$ cat src/rtl/hazard_ctrl_if.sv
// Pipeline-side signal bundle for hazard_ctrl: stage register/control inputs in,
// forwarding selects, stall/flush controls and dmem timeout flag out.
interface hazard_ctrl_if;
    logic [4:0] Rs1D, Rs2D;
    logic [4:0] Rs1E, Rs2E;
    logic [4:0] RdE, RdM, RdW;
    logic       ResultSrcE0;
    logic       RegWriteM, RegWriteW;
    logic       PCSrcE;
    logic       MemReqM;
    logic       dmem_ready;
    logic [1:0] ForwardAE, ForwardBE;
    logic       StallF, StallD, StallE, StallM;
    logic       FlushD, FlushE, FlushW;
    logic       mem_err;

    // Pipeline / datapath side
    modport master (
        output Rs1D, Rs2D, Rs1E, Rs2E, RdE, RdM, RdW,
        output ResultSrcE0, RegWriteM, RegWriteW, PCSrcE, MemReqM, dmem_ready,
        input  ForwardAE, ForwardBE, StallF, StallD, StallE, StallM,
        input  FlushD, FlushE, FlushW, mem_err
    );

    // Hazard unit side
    modport slave (
        input  Rs1D, Rs2D, Rs1E, Rs2E, RdE, RdM, RdW,
        input  ResultSrcE0, RegWriteM, RegWriteW, PCSrcE, MemReqM, dmem_ready,
        output ForwardAE, ForwardBE, StallF, StallD, StallE, StallM,
        output FlushD, FlushE, FlushW, mem_err
    );
endinterface

$ cat src/rtl/hazard_ctrl.sv
// Hazard/stall sequencer for the 5-stage core: E-stage forwarding, load-use stall, branch flush
// and a dmem wait FSM with timeout. Optional perf counters enabled by defining HAZ_PERF_EN.
module hazard_ctrl #(
    parameter int MEM_TIMEOUT = 16,
    parameter int TMO_W       = 5,
    parameter int PERF_W      = 32
) (
    input  logic              clk,
    input  logic              rst_n,
    hazard_ctrl_if.slave      hif
`ifdef HAZ_PERF_EN
    ,
    output logic [PERF_W-1:0] perf_stall_cyc,
    output logic [PERF_W-1:0] perf_flush_cnt
`endif
);

    if (MEM_TIMEOUT < 1 || MEM_TIMEOUT >= (1 << TMO_W) || PERF_W < 1) begin : g_bad_params
        $error("hazard_ctrl: MEM_TIMEOUT must be >=1 and fit in TMO_W bits; PERF_W must be >=1");
    end

    localparam logic [TMO_W-1:0] TMO = TMO_W'(MEM_TIMEOUT);

    typedef enum logic [1:0] {
        S_IDLE,
        S_WAIT,
        S_ERR
    } state_e;

    state_e           state_q, state_d;
    logic [TMO_W-1:0] cnt_q, cnt_d;
    logic             mem_err_q, mem_err_d;
    logic             mem_stall;
    logic             lw_stall;

    function automatic logic [1:0] fwd_sel(input logic [4:0] rs,
                                           input logic [4:0] rd_m, input logic wr_m,
                                           input logic [4:0] rd_w, input logic wr_w);
        if (wr_m && (rd_m != 5'd0) && (rd_m == rs))      return 2'b10;
        else if (wr_w && (rd_w != 5'd0) && (rd_w == rs)) return 2'b01;
        else                                             return 2'b00;
    endfunction

    // State register
    always_ff @(posedge clk or negedge rst_n) begin
        if (!rst_n) begin
            state_q   <= S_IDLE;
            cnt_q     <= '0;
            mem_err_q <= 1'b0;
        end else begin
            state_q   <= state_d;
            cnt_q     <= cnt_d;
            mem_err_q <= mem_err_d;
        end
    end

    // Next-state: mem_err is registered on entry to ERR so it is high during the ERR cycle
    always_comb begin
        state_d   = state_q;
        cnt_d     = cnt_q;
        mem_err_d = 1'b0;
        case (state_q)
            S_IDLE: begin
                if (hif.MemReqM && !hif.dmem_ready) begin
                    state_d = S_WAIT;
                    cnt_d   = TMO_W'(1);
                end
            end
            S_WAIT: begin
                if (hif.dmem_ready) begin
                    state_d = S_IDLE;
                    cnt_d   = '0;
                end else if (cnt_q < TMO) begin
                    cnt_d = cnt_q + TMO_W'(1);
                end else begin
                    state_d   = S_ERR;
                    mem_err_d = 1'b1;
                end
            end
            S_ERR: begin
                state_d = S_IDLE;
                cnt_d   = '0;
            end
            default: begin
                state_d = S_IDLE;
                cnt_d   = '0;
            end
        endcase
    end

    // Outputs
    always_comb begin
        mem_stall = 1'b0;
        case (state_q)
            S_IDLE:  mem_stall = hif.MemReqM && !hif.dmem_ready;
            S_WAIT:  mem_stall = !hif.dmem_ready && (cnt_q < TMO);
            default: mem_stall = 1'b0;
        endcase

        lw_stall = hif.ResultSrcE0 && (hif.RdE != 5'd0) &&
                   ((hif.Rs1D == hif.RdE) || (hif.Rs2D == hif.RdE));

        hif.ForwardAE = '0;
        hif.ForwardBE = '0;
        hif.StallF    = 1'b0;
        hif.StallD    = 1'b0;
        hif.StallE    = 1'b0;
        hif.StallM    = 1'b0;
        hif.FlushD    = 1'b0;
        hif.FlushE    = 1'b0;
        hif.FlushW    = 1'b0;
        hif.mem_err   = mem_err_q;

        // Outputs are forced quiet while reset is held, regardless of inputs
        if (rst_n) begin
            hif.ForwardAE = fwd_sel(hif.Rs1E, hif.RdM, hif.RegWriteM, hif.RdW, hif.RegWriteW);
            hif.ForwardBE = fwd_sel(hif.Rs2E, hif.RdM, hif.RegWriteM, hif.RdW, hif.RegWriteW);
            if (mem_stall) begin
                hif.StallF = 1'b1;
                hif.StallD = 1'b1;
                hif.StallE = 1'b1;
                hif.StallM = 1'b1;
                hif.FlushW = 1'b1;
            end else if (hif.PCSrcE) begin
                hif.FlushD = 1'b1;
                hif.FlushE = 1'b1;
            end else if (lw_stall) begin
                hif.StallF = 1'b1;
                hif.StallD = 1'b1;
                hif.FlushE = 1'b1;
            end
        end
    end

`ifdef HAZ_PERF_EN
    logic [PERF_W-1:0] stall_cyc_q, flush_cnt_q;
    logic              any_stall;

    assign any_stall = hif.StallF | hif.StallD | hif.StallE | hif.StallM;

    always_ff @(posedge clk or negedge rst_n) begin
        if (!rst_n) begin
            stall_cyc_q <= '0;
            flush_cnt_q <= '0;
        end else begin
            if (any_stall && (stall_cyc_q != '1)) stall_cyc_q <= stall_cyc_q + PERF_W'(1);
            if (hif.FlushD && (flush_cnt_q != '1)) flush_cnt_q <= flush_cnt_q + PERF_W'(1);
        end
    end

    assign perf_stall_cyc = stall_cyc_q;
    assign perf_flush_cnt = flush_cnt_q;
`endif

endmodule
$ cat src/flat_wrapper.sv
// flat-port wrapper written by rule: the top's interface ports become plain ports
module hazard_ctrl_flat 
#(
    parameter int MEM_TIMEOUT = 16,
    parameter int TMO_W       = 5,
    parameter int PERF_W      = 32
)
  (clk, rst_n, hif_Rs1D, hif_Rs2D, hif_Rs1E, hif_Rs2E, hif_RdE, hif_RdM, hif_RdW, hif_ResultSrcE0, hif_RegWriteM, hif_RegWriteW, hif_PCSrcE, hif_MemReqM, hif_dmem_ready, hif_ForwardAE, hif_ForwardBE, hif_StallF, hif_StallD, hif_StallE, hif_StallM, hif_FlushD, hif_FlushE, hif_FlushW, hif_mem_err);
  hazard_ctrl_if hif_i ();
  input  logic clk;
  input  logic rst_n;
  input wire logic [$bits(hif_i.Rs1D)-1:0] hif_Rs1D;
  input wire logic [$bits(hif_i.Rs2D)-1:0] hif_Rs2D;
  input wire logic [$bits(hif_i.Rs1E)-1:0] hif_Rs1E;
  input wire logic [$bits(hif_i.Rs2E)-1:0] hif_Rs2E;
  input wire logic [$bits(hif_i.RdE)-1:0] hif_RdE;
  input wire logic [$bits(hif_i.RdM)-1:0] hif_RdM;
  input wire logic [$bits(hif_i.RdW)-1:0] hif_RdW;
  input wire logic [$bits(hif_i.ResultSrcE0)-1:0] hif_ResultSrcE0;
  input wire logic [$bits(hif_i.RegWriteM)-1:0] hif_RegWriteM;
  input wire logic [$bits(hif_i.RegWriteW)-1:0] hif_RegWriteW;
  input wire logic [$bits(hif_i.PCSrcE)-1:0] hif_PCSrcE;
  input wire logic [$bits(hif_i.MemReqM)-1:0] hif_MemReqM;
  input wire logic [$bits(hif_i.dmem_ready)-1:0] hif_dmem_ready;
  output wire logic [$bits(hif_i.ForwardAE)-1:0] hif_ForwardAE;
  output wire logic [$bits(hif_i.ForwardBE)-1:0] hif_ForwardBE;
  output wire logic [$bits(hif_i.StallF)-1:0] hif_StallF;
  output wire logic [$bits(hif_i.StallD)-1:0] hif_StallD;
  output wire logic [$bits(hif_i.StallE)-1:0] hif_StallE;
  output wire logic [$bits(hif_i.StallM)-1:0] hif_StallM;
  output wire logic [$bits(hif_i.FlushD)-1:0] hif_FlushD;
  output wire logic [$bits(hif_i.FlushE)-1:0] hif_FlushE;
  output wire logic [$bits(hif_i.FlushW)-1:0] hif_FlushW;
  output wire logic [$bits(hif_i.mem_err)-1:0] hif_mem_err;
  assign hif_i.Rs1D = hif_Rs1D;
  assign hif_i.Rs2D = hif_Rs2D;
  assign hif_i.Rs1E = hif_Rs1E;
  assign hif_i.Rs2E = hif_Rs2E;
  assign hif_i.RdE = hif_RdE;
  assign hif_i.RdM = hif_RdM;
  assign hif_i.RdW = hif_RdW;
  assign hif_i.ResultSrcE0 = hif_ResultSrcE0;
  assign hif_i.RegWriteM = hif_RegWriteM;
  assign hif_i.RegWriteW = hif_RegWriteW;
  assign hif_i.PCSrcE = hif_PCSrcE;
  assign hif_i.MemReqM = hif_MemReqM;
  assign hif_i.dmem_ready = hif_dmem_ready;
  assign hif_ForwardAE = hif_i.ForwardAE;
  assign hif_ForwardBE = hif_i.ForwardBE;
  assign hif_StallF = hif_i.StallF;
  assign hif_StallD = hif_i.StallD;
  assign hif_StallE = hif_i.StallE;
  assign hif_StallM = hif_i.StallM;
  assign hif_FlushD = hif_i.FlushD;
  assign hif_FlushE = hif_i.FlushE;
  assign hif_FlushW = hif_i.FlushW;
  assign hif_mem_err = hif_i.mem_err;
  hazard_ctrl #(.MEM_TIMEOUT(MEM_TIMEOUT), .TMO_W(TMO_W), .PERF_W(PERF_W)) u_core (.clk(clk), .rst_n(rst_n), .hif(hif_i));
endmodule
$ cat config.mk
export PLATFORM = ihp-sg13g2
export DESIGN_NAME = hazard_ctrl_flat
export DESIGN_NICKNAME = d
export VERILOG_FILES = /design/src/rtl/hazard_ctrl_if.sv /design/src/rtl/hazard_ctrl.sv /design/src/flat_wrapper.sv
export SDC_FILE = /design/constraint.sdc
export NUM_CORES = 1
export LEC_CHECK = 0
export BUFFER_PORTS_ARGS = -buffer_cell sg13g2_buf_2
export CAP_MARGIN = 20
export CORE_AREA = 20 20 83 86
export DETAILED_ROUTE_END_ITERATION = 10
export DIE_AREA = 0 0 103 106
export GPL_TIMING_DRIVEN = 0
export PLACE_DENSITY = 0.77
export SETUP_SLACK_MARGIN = 0.05
export SLEW_MARGIN = 40
export SYNTH_ARGS = -nofsm -noshare
export SYNTH_HDL_FRONTEND = slang
export SYNTH_SLANG_ARGS = --single-unit
$ cat constraint.sdc
create_clock -name clk -period 0.8 [get_ports clk]
set_input_delay 0.04 -clock clk [delete_from_list [all_inputs] [get_ports clk]]
set_output_delay 0.04 -clock clk [all_outputs]
set_load 0.05 [all_outputs]
==> metrics.cfg, run 1 <==
[clock_tree]
cts_tree = built
hold_buffers = 0
path_clk_slew_ps = 50
cts-root-buf = buf_2
cts.path.max_buffers = 2
htree_levels = 1
clock-sinks = 8
cts_buffers = 3
clk_latency_ps = 150

[floorplanning]
coreArea_um2 = 3770
rows = 16
io_pins = 55
die_h_um = 106
taps = 0
die_x_um = 103
start_util = 0.398
die-area_um2 = 10900

[global_routing]
grt_max_degree = 9
antenna_found_initial = 0
overflow = 0
grt_pass1_vias = 960
grt_pass1_wl_mm = 6.68
grt_usage = 0.0570

[yosys]
avgSynthCellArea_um2 = 13.7
ys.flop_type = dfrbpq_1
synthesis.area_um2 = 1500
ys_warn_count = 1
syn-instance-count = 110
yosysTopAreaCell = dfrbpq_1
synth_top_area_frac = 0.261
ys_seq_elements = 8
yosysSeqAreaShare = 0.261
ys_types = 25
synthTopCellsByArea = dfrbpq_1 26%, xor2_1 19%, xnor2_1 9.7%, nand3_1 4.8%, o21ai_1 4.8%
syn_nets = 153

[run]
max_cap_viol_count = 0

[final_layout]
stdcell_count = 180
fillerInstances = 179
finalInstanceArea_um2 = 2560
final_cell_mix = 42 x buf_2, 20 x xor2_1, 17 x buf_8, 10 x xnor2_1
final_common_cell = buf_2
num-nets-final = 225
areaGrowthSynthToFinish_pct = 70.4
post-route-util = 0.678
diodes = 0
drive_gt1_frac = 0.433

[critical_path]
cp_top_family = buffers and inverters
cp-end-kind = output pin
crit_path_start_kind = register
crit_arrival_ps = 1010
crit_fanout = 3
critPathKind = register to output pin
slowest_delay_ps = 190
reg2reg_depth = 6
worstPathRequired_ps = 760
worst-path-stages = 8
cp_cell_sequence = buf_8 > nand2b_1 > a21o_1 > inv_2 > nand2_2 > o21ai_1 > buf_2 > buf_8
cpMostUsedCell = buf_8
cp_slowest_cell = dfrbpq_2
cp_num_buf_inv = 4

[detailed_routing]
routed_wl_mm = 4.74
ant_nets = 0
drt_iter0_drc = 84
drc = 0
avgViaCountPerCell = 5.46
first_pass_iters = 4
routedWlPerCell_um = 26.3
vias = 982

[min_path]
min_delay_path_depth = 3
hold_path_class = primary input to register

[placement]
port_buffers = 54
dp_slack_ps = -251
hpwlAfterDp_mm = 3.68
finalWeightedCongestion = 0.617
placed_area_um2 = 2080
placed_cells = 167

[sta]
drv_fanout = 0
rsz0062_at_grt = yes
fmax_ghz = 0.951
post-route-min-period_ps = 1050
finalClockSkew_ps = 2.37
worst_pin_slew_ps = 197
fin_crit_sh = 1.31
tns_ps = -1810
whs_ps = 133
max_slew_margin = 0.921
setup_viol = 12
slew_viol_final = 0
finalHoldViolCount = 0
setup_slack_ps = -251

[outcome]
status = complete, but fails checks
violations = setup timing

[power]
leakage_nw = 104
power_mw = 1.19
p_per_area_nw_per_um2 = 466
ir_drop_uv = 1770

[worst paths after layout]
check	slack [ps]	start	end
max	-250	u_core.cnt_q[4]$_DFFE_PN0P_	hif_StallF
min	130	hif_dmem_ready	u_core.state_q[1]$_DFFE_PN0P_
max reg2reg	-120	u_core.cnt_q[4]$_DFFE_PN0P_	u_core.cnt_q[3]$_DFFE_PN0P_
min reg2reg	290	u_core.state_q[1]$_DFFE_PN0P_	u_core.cnt_q[0]$_DFFE_PN0P_
max in group asynchronous	360	rst_n	u_core.hif.mem_err$_DFF_PN0_
min in group asynchronous	270	rst_n	u_core.state_q[1]$_DFFE_PN0P_
[final cells by class]
| type | count | area [um^2] | area share |
|---|---|---|---|
| timing repair buffer | 67 | 936 | 0.366 |
| inverter | 6 | 39.9 | 0.0156 |
| buffer | 3 | 56.2 | 0.0220 |
| sequential | 8 | 397 | 0.155 |
| multi-input combinational | 93 | 1100 | 0.431 |
| clock buffer | 3 | 27.2 | 0.0106 |
[cell usage after synthesis (2+ instances only)]
| master | instances |
|---|---|
| o21ai_1 | 8 |
| nor2b_1 | 4 |
| nor3_1 | 7 |
| a21o_1 | 3 |
| nand2_1 | 2 |
| nor4_1 | 5 |
| nand3_1 | 8 |
| dfrbpq_1 | 8 |
| xnor2_1 | 10 |
| and3_1 | 3 |
| inv_1 | 6 |
| and2_1 | 3 |
| nand2b_1 | 3 |
| nor2_1 | 5 |
| a21oi_1 | 4 |
| xor2_1 | 20 |
| buf_1 | 3 |
[repair_timing]
item                                    4_1_cts  5_1_grt
endpoints found under the setup margin       15       15
gates resized for setup                      27       14
setup buffers                                 3        7
pin swaps                                     7        9
cloned                                        0        0
[tightest hold or removal path, cell delays in order]
cell and delay [ps]:
buf_2 80, nor2_2 60, and3_1 80
[logic make-up (layout without fill, tap and decap cells)]
logic type	Yosys count	count (layout)	share of synthesized area
flip-flops	8	8	0.261
AO/OA/AOI/OAI	16	16	0.105
buffers and inverters	9	79	0.0362
XOR/XNOR	30	30	0.290
AND/OR/NAND/NOR	46	46	0.296
multiplexers	1	1	0.0121
[state kept, by name (all words and copies together) (netlist names)]
signal,count
u_core.cnt_q,5
u_core.state_q,2
u_core.hif.mem_err,1
[power breakdown]
| part | switching (mW) | internal (mW) |
|---|---|---|
| combinational | 0.198 | 0.251 |
| clock | 0.0814 | 0.0740 |
| sequential | 0.0191 | 0.568 |
| total | 0.298 | 0.894 |
[per-layer routing]
layer   vias up  wire length [um]  track usage  share of wire
Metal1      523                 -            -              -
Metal2      435              2790        0.163           0.59
Metal3       20              1840       0.0780           0.39
Metal4        4               101            0          0.021
Metal5        -                 8            0         0.0017
No activity file was read; power rests on OpenSTA's default activity.
==> inputs of run 2 (changes only) <==
ABC_CLOCK_PERIOD_IN_PS = 1360   (was unset)
PLACE_DENSITY = 0.74   (was 0.77)
clock period = 1.36 ns   (was 0.8 ns; I/O delays follow)
==> metrics.cfg, run 2 (synthesized netlist as in run 1, its figures left out) <==
[sta]
setup_slack_ps = 186  ; +438 ps
finalHoldViolCount = 0  ; unchanged
fin_crit_sh = 0.863
post-route-min-period_ps = 1170
drv_fanout = 0  ; unchanged
max_slew_margin = 0.920  ; -0.000930
rsz0062_at_grt = no
finalClockSkew_ps = 3.25  ; +0.878 ps
fmax_ghz = 0.852
worst_pin_slew_ps = 200  ; +2.33 ps
setup_viol = 0  ; -12
slew_viol_final = 0  ; unchanged
tns_ps = 0  ; +1810 ps

[detailed_routing]
ant_nets = 0  ; unchanged
vias = 925  ; -5.8%
drt_iter0_drc = 57  ; -32%
routedWlPerCell_um = 24.2  ; -8.2%
avgViaCountPerCell = 5.44  ; -0.26%
first_pass_iters = 4  ; unchanged
routed_wl_mm = 4.11  ; -13%
drc = 0  ; unchanged

[clock_tree]
ctsResizeCount = 0  ; -100%
cts-root-buf = buf_2
clk_latency_ps = 150  ; about the same
cts_buffers = 3  ; unchanged
cts_tree = built
htree_levels = 1  ; unchanged
clock-sinks = 8  ; unchanged
hold_buffers = 0  ; unchanged
cts.path.max_buffers = 2  ; unchanged
cts_setup_buffers = 0  ; -3
path_clk_slew_ps = 50  ; about the same

[min_path]
min_delay_path_depth = 3  ; unchanged
hold_path_end = u_core.cnt_q[0]$_DFFE_PN0P_
hold_path_class = primary input to register
hold_path.startpoint = hif_dmem_ready

[final_layout]
drive_gt1_frac = 0.347  ; -0.0863
stdcell_count = 170  ; -5.6%
areaGrowthSynthToFinish_pct = 36.0
num-nets-final = 215  ; -4.4%
final_cell_mix = 58 x buf_2, 20 x xor2_1, 10 x xnor2_1
post-route-util = 0.541  ; -0.137
final_common_cell = buf_2
largest_reg_flops = 5  ; unchanged
largest-register = u_core.cnt_q
fillerInstances = 229  ; +28%
diodes = 0  ; unchanged

[placement]
port_buffers = 54  ; unchanged
dp_slack_ps = 265  ; +516 ps
finalWeightedCongestion = 0.614  ; -0.42%
placed_cells = 167  ; unchanged
hpwlAfterDp_mm = 3.64  ; -1.2%

[critical_path]
crit_arrival_ps = 1110  ; +100 ps
slowest_delay_ps = 180  ; about the same
cp_num_buf_inv = 4  ; unchanged
cp_cell_sequence = buf_2 > nand2b_1 > a21o_1 > inv_1 > nand2_1 > o21ai_1 > buf_1 > buf_2
rr_startpoint = u_core.cnt_q[0]$_DFFE_PN0P_
r2r-end = u_core.cnt_q[3]$_DFFE_PN0P_
crit_fanout = 8  ; +5
cp_slowest_cell = dfrbpq_1
critPathKind = register to output pin
cp-end-kind = output pin
cpMostUsedCell = buf_2
crit_path_start_kind = register
r2r_setup_slack_ps = 460  ; +580 ps
reg2reg_depth = 4  ; -2
cp_top_family = buffers and inverters
worstPathRequired_ps = 1290  ; +530 ps

[power]
ir_drop_uv = 2500  ; +41%
p_per_area_nw_per_um2 = 310  ; -33%
leakage_nw = 118  ; +13%

[global_routing]
grt_usage = 0.0527  ; -0.00433
antenna_found_initial = 0  ; unchanged
overflow = 0  ; unchanged
grt_max_degree = 9  ; unchanged
grt_pass1_vias = 930  ; -3.1%
grt_pass1_wl_mm = 6.19  ; -7.3%

[floorplanning]
start_util = 0.398  ; unchanged
coreArea_um2 = 3770  ; unchanged
io_pins = 55  ; unchanged
die_h_um = 106  ; unchanged
die-area_um2 = 10900  ; unchanged
rows = 16  ; unchanged
die_x_um = 103  ; unchanged
taps = 0  ; unchanged

[outcome]
status = complete, no violations

[run]
max_cap_viol_count = 0  ; unchanged

[run 2: layout make-up]
class | count | area, um^2 | area share
multi-input combinational | 93 | 1060 | 0.517
timing repair buffer | 57 | 513 | 0.251
sequential | 8 | 392 | 0.192
inverter | 6 | 32.7 | 0.0160
clock buffer | 3 | 27.2 | 0.0133
buffer | 3 | 21.8 | 0.0107
[run 2: power by group]
part | internal, mW | total (mW) | switching [mW]
sequential | 0.333 | 0.345 | 0.0122
combinational | 0.0960 | 0.198 | 0.102
clock | 0.0435 | 0.0912 | 0.0475
[run 2: how the worst max path moves through the flow]
stage / to / from / depth (start not counted) / slack, ps
after floorplan: hif_StallF / hif_RdE[3] / 5 / 190
after global placement: hif_StallF / u_core.cnt_q[4]$_DFFE_PN0P_ / 7 / 400
after detailed placement: hif_StallF / rst_n / 7 / 260
after CTS: hif_StallF / u_core.cnt_q[4]$_DFFE_PN0P_ / 8 / 130
after global routing: hif_StallF / u_core.cnt_q[4]$_DFFE_PN0P_ / 8 / 50
final: hif_StallF / u_core.cnt_q[4]$_DFFE_PN0P_ / 8 / 190
[run 2: tightest hold or removal path, delay by kind of cell]
kind / cells / cell delay, ps
and+or+nand+nor: 1 / 70
buffers and inverters: 1 / 70
AOI/OAI and AO/OA: 1 / 70
[run 2: routing by layer]
layer	vias to the layer above	wire length [um]	track usage
Metal1	504	-	-
Metal3	16	1750	0.0774
Metal2	405	2260	0.142
Metal5	-	0	0
Metal4	0	100	0.00138
[run 2: stage by stage]
step / total power [mW] / area, um^2 / hold WS, ps
CTS: 0.638 / 2040 / 150
floorplan: 0.456 / 1500 / 165
detailed placement: 0.545 / 2010 / 269
global placement: 0.536 / 1990 / 257
finish: 0.634 / 2040 / 158
global route: 0.664 / 2040 / 148
==> inputs of run 3 (changes only) <==
ABC_CLOCK_PERIOD_IN_PS = 1080   (was 1360)
CORE_AREA = 20 20 87 90   (was 20 20 83 86)
DIE_AREA = 0 0 107 110   (was 0 0 103 106)
PLACE_DENSITY = 0.67   (was 0.74)
clock period = 1.08 ns   (was 1.36 ns; I/O delays follow)
==> metrics.cfg, run 3 (synthesized netlist as in run 1, its figures left out) <==
[placement]
finalWeightedCongestion = 0.602  ; -2.1%
port_buffers = 54  ; unchanged
placed_cells = 167  ; unchanged
hpwlAfterDp_mm = 3.72  ; +2.1%

[sta]
post-route-min-period_ps = 1020
max_slew_margin = 0.917  ; -0.00354
fmax_ghz = 0.981
worst_pin_slew_ps = 208  ; +8.88 ps
drv_fanout = 0  ; unchanged
fin_crit_sh = 0.944
slew_viol_final = 0  ; unchanged
finalHoldViolCount = 0  ; unchanged
setup_viol = 0  ; unchanged
rsz0062_at_grt = yes
tns_ps = 0  ; unchanged
finalClockSkew_ps = 1.51  ; -1.74 ps

[power]
leakage_nw = 145  ; +23%
switching_share = 0.258  ; +0.00279
p_per_area_nw_per_um2 = 380  ; +23%
clkPwrFrac = 0.142  ; -0.002
power_mw = 0.833  ; +31%
ir_drop_uv = 3770  ; +51%
seqPwrFrac = 0.522  ; -0.022
internal_power_mw = 0.618  ; +31%
p_sw_mw = 0.215  ; +33%
p_comb_frac = 0.335  ; +0.023

[final_layout]
stdcell_count = 174  ; +2.4%
final_cell_mix = 53 x buf_2, 20 x xor2_1, 10 x xnor2_1, 8 x o21ai_1, 8 x nand3_1
final_common_cell = buf_2
largest-register = u_core.cnt_q
drive_gt1_frac = 0.397  ; +0.0495
largest_reg_flops = 5  ; unchanged
areaGrowthSynthToFinish_pct = 45.8
num-nets-final = 219  ; +1.9%
diodes = 0  ; unchanged

[clock_tree]
cts.path.max_buffers = 2  ; unchanged
clock-sinks = 8  ; unchanged
path_clk_slew_ps = 50  ; about the same
cts_buffers = 3  ; unchanged
htree_levels = 1  ; unchanged
clk_latency_ps = 150  ; about the same
cts-root-buf = buf_2
cts_tree = built

[critical_path]
critPathKind = register to output pin
crit_path_start_kind = register
crit_arrival_ps = 970  ; -140 ps
crit_fanout = 7  ; -1
cp-end-kind = output pin
worstPathRequired_ps = 1030  ; -260 ps

[detailed_routing]
drc = 0  ; unchanged
ant_nets = 0  ; unchanged
routedWlPerCell_um = 24.8  ; +2.5%
drt_iter0_drc = 42  ; -26%
routed_wl_mm = 4.32  ; +5.0%
avgViaCountPerCell = 5.49  ; +0.87%
first_pass_iters = 4  ; unchanged
vias = 955  ; +3.2%

[floorplanning]
rows = 17  ; +1
coreArea_um2 = 4290  ; +14%
die-area_um2 = 11800  ; +7.8%
die_h_um = 110  ; +3.8%
taps = 0  ; unchanged
io_pins = 55  ; unchanged
die_x_um = 107  ; +3.9%
start_util = 0.350  ; -0.0477

[global_routing]
grt_pass1_vias = 1002  ; +7.7%
grt_usage = 0.0505  ; -0.00214
overflow = 0  ; unchanged
antenna_found_initial = 0  ; unchanged
grt_pass1_wl_mm = 6.49  ; +4.8%
grt_max_degree = 9  ; unchanged

[run]
max_cap_viol_count = 0  ; unchanged

[min_path]
hold_path_class = primary input to register

[outcome]
status = complete, no violations

-- run 3: changes by cell type in the layout (fill, tap and decap cells not counted), moves of 2 or more --
cell | before | now
inv_1 | 6 | 4
dfrbpq_2 | 0 | 3
dfrbpq_1 | 8 | 5
buf_4 | 0 | 4
buf_2 | 58 | 53
buf_8 | 0 | 5
-- run 3: path summary, 6_finish.rpt --
check	from	end	slack (ps)	cells after the start
min	hif_dmem_ready	u_core.cnt_q[0]$_DFFE_PN0P_	150	3
max reg2reg	u_core.cnt_q[4]$_DFFE_PN0P_	u_core.cnt_q[3]$_DFFE_PN0P_	140	5
max in group asynchronous	rst_n	u_core.cnt_q[0]$_DFFE_PN0P_	600	3
min reg2reg	u_core.state_q[1]$_DFFE_PN0P_	u_core.cnt_q[0]$_DFFE_PN0P_	280	1
max	u_core.state_q[0]$_DFFE_PN0P_	hif_StallM	60	8
min in group asynchronous	rst_n	u_core.state_q[1]$_DFFE_PN0P_	300	2
-- run 3: timing repair --
item,CTS,global route
setup buffers,2,3
setup endpoints to repair,7,8
resized for setup,16,8
pin swaps,2,3
hold buffers,0,0
-- run 3: stage by stage --
stage | utilization | hold slack [ps] | cell area (um^2) | setup WS [ps]
floorplan | - | 151 | 1500 | -26.4
global placement | 0.465 | 264 | 1990 | 131
detailed placement | 0.470 | 279 | 2020 | -6.27
CTS | 0.498 | 146 | 2140 | 1.17
global route | 0.511 | 155 | 2190 | -16.6
finish | 0.511 | 149 | 2190 | 60.5
-- run 3: cell type report --
type | count | area (um^2)
inverter | 6 | 39.9
clock buffer | 3 | 27.2
multi-input combinational | 93 | 1060
fill | 263 | 2100
sequential | 8 | 397
timing repair buffer | 61 | 610
buffer | 3 | 56.2
-- run 3: critical path: stages, from the launching register on --
cell and delay (ps):
dfrbpq_2 210, nand2b_1 90, a21o_1 150, inv_2 40
nand2_2 50, buf_4 80, inv_4 40, buf_8 70
buf_8 80
-- run 3: power by group through the flow --
stage / combinational, mW / clock, mW / sequential [mW]
after floorplan: 0.140 / 0 / 0.435
after global placement: 0.239 / 0 / 0.439
after detailed placement: 0.251 / 0 / 0.440
after CTS: 0.264 / 0.120 / 0.435
after global routing: 0.301 / 0.131 / 0.435
final: 0.279 / 0.119 / 0.435
-- run 3: metal layers --
layer,wire length [um],part of all wire,vias up,track usage
Metal4,23,0.0053,0,0
Metal2,2470,0.57,436,0.126
Metal1,-,-,511,-
Metal3,1830,0.42,8,0.0803
Metal5,0,0,-,0
